==> config.mk <==
export PLATFORM = asap7
export DESIGN_NAME = if_id_stage
export DESIGN_NICKNAME = d
export VERILOG_FILES = /design/src/rtl/if_id_stage.sv
export SDC_FILE = /design/constraint.sdc
export NUM_CORES = 1
export LEC_CHECK = 0
export BUFFER_PORTS_ARGS = -buffer_cell BUFx2_ASAP7_75t_R
export CAP_MARGIN = 25
export CORE_MARGIN = 0.5
export CORE_UTILIZATION = 50
export CORNER = BC
export DETAILED_ROUTE_END_ITERATION = 16
export PLACE_DENSITY = 0.75
export SLEW_MARGIN = 20
export SYNTH_ARGS = -nofsm -noshare
export SYNTH_HDL_FRONTEND = slang
export SYNTH_SLANG_ARGS = --single-unit
==> constraint.sdc <==
# times in ps, capacitances in fF
create_clock -name clk -period 320 [get_ports clk]
set_input_delay 16 -clock clk [delete_from_list [all_inputs] [get_ports clk]]
set_output_delay 16 -clock clk [all_outputs]
set_load 2 [all_outputs]
==> src/rtl/if_id_stage.sv <==
// MIPS-32 instruction fetch with req/ack imem handshake, PC redirect/kill, stall hold buffer and IF/ID register.
// Optional IF_PERF_CNT_EN adds fetch and stall counters.
module if_id_stage #(
  parameter logic [31:0] RESET_PC  = 32'h0000_0000,
  parameter logic [31:0] NOP_INSTR = 32'h0000_0000
) (
  input  logic        clk,
  input  logic        rst,
  input  logic        stall,
  input  logic        flush,
  input  logic        branch_taken,
  input  logic [31:0] branch_target,
  input  logic        jump,
  input  logic [25:0] jump_index,
  output logic        imem_req,
  output logic [31:0] imem_addr,
  input  logic        imem_ack,
  input  logic [31:0] imem_rdata,
  output logic [31:0] pc,
  output logic [31:0] id_instr,
  output logic [31:0] id_pc_plus4,
  output logic [5:0]  id_op_code,
  output logic        id_valid
`ifdef IF_PERF_CNT_EN
  ,
  output logic [31:0] perf_fetch_cnt,
  output logic [31:0] perf_stall_cnt
`endif
);

  typedef enum logic {S_FETCH = 1'b0, S_HOLD = 1'b1} state_t;

  state_t      r_state, w_state_nxt;
  logic [31:0] r_pc, w_pc_nxt;
  logic        r_kill, w_kill_nxt;
  logic [31:0] r_tgt, w_tgt_nxt;
  logic [31:0] r_hold_instr, w_hold_instr_nxt;
  logic [31:0] r_hold_pc4, w_hold_pc4_nxt;
  logic [31:0] r_id_instr, w_id_instr_nxt;
  logic [31:0] r_id_pc4, w_id_pc4_nxt;
  logic        r_id_valid, w_id_valid_nxt;
  logic        w_fetch_acc;

  logic        w_redirect;
  logic [31:0] w_target;
  logic [31:0] w_pc_plus4;

  // Branch resolves in EX, so it is older than the jump sitting in IF/ID.
  assign w_redirect = branch_taken | jump;
  assign w_target   = branch_taken ? branch_target
                                   : {r_id_pc4[31:28], jump_index, 2'b00};
  assign w_pc_plus4 = r_pc + 32'd4;

  assign imem_req    = (r_state == S_FETCH) & ~rst;
  assign imem_addr   = r_pc;
  assign pc          = r_pc;
  assign id_instr    = r_id_instr;
  assign id_pc_plus4 = r_id_pc4;
  assign id_op_code  = r_id_instr[31:26];
  assign id_valid    = r_id_valid;

  always_comb begin
    w_state_nxt      = r_state;
    w_pc_nxt         = r_pc;
    w_kill_nxt       = r_kill;
    w_tgt_nxt        = r_tgt;
    w_hold_instr_nxt = r_hold_instr;
    w_hold_pc4_nxt   = r_hold_pc4;
    w_id_instr_nxt   = r_id_instr;
    w_id_pc4_nxt     = r_id_pc4;
    w_id_valid_nxt   = r_id_valid;
    w_fetch_acc      = 1'b0;

    case (r_state)
      S_FETCH: begin
        if (imem_ack) begin
          if (r_kill) begin
            // Response to a stale address; a newer redirect overrides the saved one.
            w_pc_nxt   = w_redirect ? w_target : r_tgt;
            w_kill_nxt = 1'b0;
          end else if (w_redirect) begin
            w_pc_nxt = w_target;
          end else begin
            w_fetch_acc = 1'b1;
            w_pc_nxt    = w_pc_plus4;
            if (!stall) begin
              w_id_instr_nxt = imem_rdata;
              w_id_pc4_nxt   = w_pc_plus4;
              w_id_valid_nxt = 1'b1;
            end else begin
              w_hold_instr_nxt = imem_rdata;
              w_hold_pc4_nxt   = w_pc_plus4;
              w_state_nxt      = S_HOLD;
            end
          end
        end else if (w_redirect) begin
          // imem_addr must stay stable until the ack, so defer the PC change.
          w_kill_nxt = 1'b1;
          w_tgt_nxt  = w_target;
        end
      end
      S_HOLD: begin
        if (w_redirect) begin
          w_pc_nxt    = w_target;
          w_state_nxt = S_FETCH;
        end else if (!stall) begin
          w_id_instr_nxt = r_hold_instr;
          w_id_pc4_nxt   = r_hold_pc4;
          w_id_valid_nxt = 1'b1;
          w_state_nxt    = S_FETCH;
        end
      end
      default: w_state_nxt = S_FETCH;
    endcase

    if (w_redirect | flush) begin
      w_id_valid_nxt = 1'b0;
      w_id_instr_nxt = NOP_INSTR;
    end
  end

  always_ff @(posedge clk) begin
    if (rst) begin
      r_state      <= S_FETCH;
      r_pc         <= RESET_PC;
      r_kill       <= 1'b0;
      r_tgt        <= 32'd0;
      r_hold_instr <= NOP_INSTR;
      r_hold_pc4   <= 32'd0;
      r_id_instr   <= NOP_INSTR;
      r_id_pc4     <= 32'd0;
      r_id_valid   <= 1'b0;
    end else begin
      r_state      <= w_state_nxt;
      r_pc         <= w_pc_nxt;
      r_kill       <= w_kill_nxt;
      r_tgt        <= w_tgt_nxt;
      r_hold_instr <= w_hold_instr_nxt;
      r_hold_pc4   <= w_hold_pc4_nxt;
      r_id_instr   <= w_id_instr_nxt;
      r_id_pc4     <= w_id_pc4_nxt;
      r_id_valid   <= w_id_valid_nxt;
    end
  end

`ifdef IF_PERF_CNT_EN
  logic [31:0] r_perf_fetch, r_perf_stall;

  always_ff @(posedge clk) begin
    if (rst) begin
      r_perf_fetch <= 32'd0;
      r_perf_stall <= 32'd0;
    end else begin
      r_perf_fetch <= r_perf_fetch + {31'd0, w_fetch_acc};
      r_perf_stall <= r_perf_stall + {31'd0, stall & r_id_valid};
    end
  end

  assign perf_fetch_cnt = r_perf_fetch;
  assign perf_stall_cnt = r_perf_stall;
`else
  logic w_unused_fetch_acc;
  assign w_unused_fetch_acc = w_fetch_acc;
`endif

endmodule

# [After elaboration in Yosys (flattened, before gate mapping)]
# Cells that the tools add are included.
[classes] n_div=0 add_sub_neg=1 n_mux=33 n_reduce_logical=8 n_lt_le_gt_ge=0 mul=0 bitwise=8 n_shift=0 eq_ne=7
[op_table] cell="2-to-1 mux 32 bit" n=18
[op_table] cell="case mux 32 bit (2 select lines)" n=3
[op_table] cell="adder 32 x 3 -> 32 bit (second input constant)" n=1
[op_table] cell="!= test 2 bit (second input constant)" n=6
[op_table] cell="2-to-1 mux 1 bit" n=10
[op_table] cell="AND reduction 2 bit" n=4
[op_table] cell="AND reduction 6 bit" n=1
[op_table] cell="NOT 1 bit" n=5
[op_table] cell="AND reduction 5 bit" n=1
[op_table] cell="case mux 1 bit (2 select lines)" n=2
[op_table] cell="!= test 2 x 1 -> 1 bit (second input constant)" n=1
[op_table] cell="OR 1 bit" n=2
[op_table] cell="nonzero test 2 bit" n=1
[op_table] cell="OR reduction 2 bit" n=1
[op_table] cell="AND 1 bit" n=1
[totals] n_memories=0 ff_bits=195 mem_bits_ro=0 out_inout_bits=136 latch_bits=0 ramBits=0 in_bits=97 word_cells=66

# [Depth between registers and ports, before layout]
[depth] ltp_word=6 mapped_depth=9 mapped_depth_nobuf=6

# [Worst setup path before layout]
# Ideal clock, no wire load.
[synth_timing] path_kind="flip-flop to flip-flop" startpoint="reg r_pc[4], in the netlist imem_addr[4]" endpoint="reg r_id_pc4[20], in the netlist id_pc_plus4[20]" stages_incl_launch_ff=8 setup_ps=10.1 n_path_buf=1 period_less_slack_ps=246.1 t_required_ps=309.9 arrival_time_ps=236.0 setup_slack_ps=73.9 cell_sequence="DFFHQNx1 > OR5x1 > BUFx6f > OR4x2 > OR5x1 > XNOR2x1 > AO21x1 > OA211x2"
[synth_via] elab_chain_len=6
[synth_lines] element="start, declared" line_no="34" text="logic [31:0] r_pc, w_pc_nxt;"
[synth_lines] element="start signal, assigned" line_no="135" text="r_pc <= w_pc_nxt;"
[synth_lines] element="adder 32 x 3 -> 32 bit" line_no="52" text="assign w_pc_plus4 = r_pc + 32'd4;"
[synth_lines] element="2-to-1 mux 32 bit" line_no="86" text="if (!stall) begin"
[synth_lines] element="2-to-1 mux 32 bit" line_no="81" text="end else if (w_redirect) begin"
[synth_lines] element="2-to-1 mux 32 bit" line_no="77" text="if (r_kill) begin"
[synth_lines] element="2-to-1 mux 32 bit" line_no="76" text="if (imem_ack) begin"
[synth_lines] element="case mux 32 bit (2 select lines)" line_no="74" text="case (r_state)"
[synth_lines] element="end signal, assigned" line_no="141" text="r_id_pc4 <= w_id_pc4_nxt;"
[synth_lines] element="end, declared" line_no="40" text="logic [31:0] r_id_pc4, w_id_pc4_nxt;"
# Every way passes these cells. The select of a mux whose other input is x is not followed.
# A chain may end at the register's enable or synchronous reset.

# [Final worst setup path]
[layout_timing] startpoint="reg r_state" endpoint="out imem_req"
[layout_via] elab_chain_len=2
[layout_lines] element="start, declared" line_no="33" text="state_t r_state, w_state_nxt;"
[layout_lines] element="start signal, assigned" line_no="134" text="r_state <= w_state_nxt;"
[layout_lines] element="NOT 1 bit (no source line)"
[layout_lines] element="AND 1 bit" line_no="54" text="assign imem_req = (r_state == S_FETCH) & ~rst;"
[layout_lines] element="end, declared" line_no="15" text="output logic imem_req,"
# Every way passes these cells.

==> out/metrics.yaml <==
grt:
  global_route_wire_length_before_repair_um: 5266
  groute.usage.overall: 0.1185
  grt_max_degree: 122
  vias_in_the_first_global_route: 10820
  globalRoute.totalOverflow: 0
timing:
  maxClockFrequency_mhz: 3125
  timing.final.crit_share: 1.000
  timing_max_transition_violations_final: 0
  final.setup_skew_ps: 4.704
  final_critical_path_setup_slack_ps: -0.01929
  setup-tns-final_ps: -0.01929
  rsz_0062_raised_after_global_routing: "false"
  tightestPinTransition_ps: 198.4
  setup_viol: 1
  final_period_minus_worst_setup_slack_ps: 320.0
  slew_headroom: 0.3802
  timing.final.hold_violations: 0
die:
  dieHeight_um: 18.27
  initial_core_utilization: 0.5103
  dieArea_um2: 333.6
  placementRows: 63
  fp.dieW_um: 18.27
  floorplan.io_pins: 233
  core-area_um2: 292.1
routing:
  final_antenna_net_count: 0
  avgViaCountPerCell: 7.240
  avgRoutedWirePerCell_um: 2.005
  post-route-drc-count: 0
  route.vias.total: 11870
  detail_route.wirelength_um: 3286
  first_iter_violations: 241
  iteration_count_of_the_initial_detailed_routing_pass: 4
synth:
  seq_area_frac_synth: 0.3815
  synthesized_net_count: 1290
  synth.cell_area_um2: 149.1
  synth_warnings: 1
  avgSynthCellArea_um2: 0.1249
  asyncSetResetFlopFracSynth: 0
  netlist.area_leader.share: 0.3815
  most_area_consuming_cells_after_synthesis: "DFFHQNx1, OA211x2, BUFx2, AO21x1, NAND2x1"
  synthDistinctLibCells: 31
  dominantRegCellSynth: "DFFHQNx1"
  synth_most_common_cell: "DFFHQNx1"
  synth-seq-cells: 195
  ys_top_cells_by_count: "DFFHQNx1, OA211x2, BUFx2"
  yosys.area.top_type: "DFFHQNx1"
  synthesis.instances: 1193
cts:
  cts.path.max_buffers: 2
  cts_post_setup_buffers_inserted: 0
  clk_root_buffer_cell: "BUFx4"
  num_cts_buffers: 17
  numClockSinks: 195
  worst_setup_hold_path_clk_slew_ps: 17
  clk_latency_ps: 65
  h-tree-depth: 4
  tritoncts_clock_tree: "built"
critical_path:
  worstSetupPathType: "flop to output port"
  critical_path_arrival_ps: 304
  critPathCaptureType: "output port"
  setup.worst_path.start_class: "flop"
  critical_path.max_fanout: 121
  crit_path_start: "r_state"
  crit_required_ps: 304
  reg2reg_from: "imem_addr[2]"
worst_hold_path:
  worst_hold_startpoint: "branch_target[12]"
  worstHoldPathType: "primary input to flop"
final_layout:
  fill_cells: 1456
  fraction_of_layout_cells_with_a_size_suffix_above_1: 0.5102
  design.final.nets: 1597
  finish.instance_area_um2: 181.0
  number_of_antenna_cells_inserted: 0
  flow.area_growth_from_synthesis_pct: 21.43
place:
  dpl_cell_area_um2: 161.6
  dpl.hpwl_um: 2239
  place_congestion: 0.5460
  port_buffers: 232
power_and_ir_drop:
  totalPowerFinal_uw: 2219
  power.leakage_uw: 0.1151
  vdd_ir_drop_max_mv: 4.754
  power_per_cell_area_mw_per_mm2: 12260
status:
  outcome: "finished, violations left"
  violations: "negative setup slack"
run:
  maxCapViolations: 0
[cell type report]
class | instances | area (um^2) | area share
Inverter | 126 | 5.526 | 0.03053
Tap cell | 126 | 3.674 | 0.02030
Clock inverter | 12 | 2.537 | 0.01402
Timing Repair Buffer | 425 | 31.61 | 0.1746
Multi-Input combinational cell | 735 | 76.49 | 0.4226
Clock buffer | 20 | 4.272 | 0.02360
Sequential cell | 195 | 56.89 | 0.3143
[worst max-delay path: stages, from the launching register on]
cell	delay (ps)
DFFHQNx3	60
BUFx3	30
BUFx8	34
AND2x2	45
BUFx2	17
[cell usage in the layout, fill, tap and decap left out, types with 2 or more instances in the layout]
master        count
OR4x2             3
OA21x2           34
AND2x2           53
XNOR2x1           3
AO221x1          13
AOI221x1          5
NOR2x1           55
AND3x1           12
OA211x2         153
AO22x1            3
CKINVDCx5p33      2
BUFx6f            4
AND4x1            3
BUFx2           404
AO32x1            8
INVx1           125
OR3x1            35
OA22x2            3
BUFx10           16
AOI21x1          15
NAND2x1          99
XNOR2x2          18
AOI211x1         21
DFFHQNx1        194
OAI21x1          27
INVx6             4
BUFx12            2
BUFx3            16
OAI22x1           2
OR2x2            46
OR4x1             9
OR5x1             4
AO21x1          107
[routing by layer]
| layer | wire length, um | part of all wire | track usage |
|---|---|---|---|
| M2 | 1274 | 0.39 | 0.2831 |
| M7 | 0 | 0 | 0 |
| M5 | 80 | 0.024 | 0.02254 |
| M3 | 1592 | 0.48 | 0.2404 |
| M6 | 0 | 0 | 0 |
| M4 | 338 | 0.10 | 0.02962 |
[where the power goes]
group	internal, uW	switching (uW)
registers	970	35.1
logic	205	186
clock network	417	405
total	1590	627
[timing repair]
item | 4_1_cts | 5_1_grt
hold buffers | 164 | 8
resized for setup | 0 | 1
endpoints found under the hold margin | 112 | 8
endpoints found under the setup margin | 0 | 1
[kinds of logic (layout without fill, tap and decap cells)]
kind of cell | count (synthesis) | after routing | share of synthesized area
AO/OA/AOI/OAI | 391 | 391 | 0.2967
AND/OR/NAND/NOR | 322 | 322 | 0.1921
XOR/XNOR | 22 | 22 | 0.02397
buffers and inverters | 263 | 583 | 0.1057
flip-flops | 195 | 195 | 0.3815
[through the flow]
stage | utilization | cells | hold WS [ps] | worst slack, ps
finish | 0.6196 | 1639 | 0.1610 | -0.01929
global placement | 0.5533 | 1435 | 39.42 | 48.69
detailed placement | 0.5533 | 1435 | 39.34 | 45.11
CTS | 0.6176 | 1631 | 0.08240 | 18.16
floorplan | - | 1193 | 27.08 | 73.86
global route | 0.6196 | 1639 | 0.05288 | 2.575
[flip-flops by register name, indices dropped and copies added, names as in the netlist, 32 cells and up]
signal and flops:
r_tgt 32, imem_addr 32, r_hold_pc4 32, r_hold_instr 32, id_pc_plus4 32, id_instr 32
[final timing paths]
path / cells after the start / end / slack (ps)
max reg2reg: 6 / id_pc_plus4[20] / 45
min reg2reg: 1 / r_tgt[12] / 40
max: 4 / imem_req / -0.02
min: 6 / r_tgt[12] / 0.2
(Power assumes the default switching activity.)
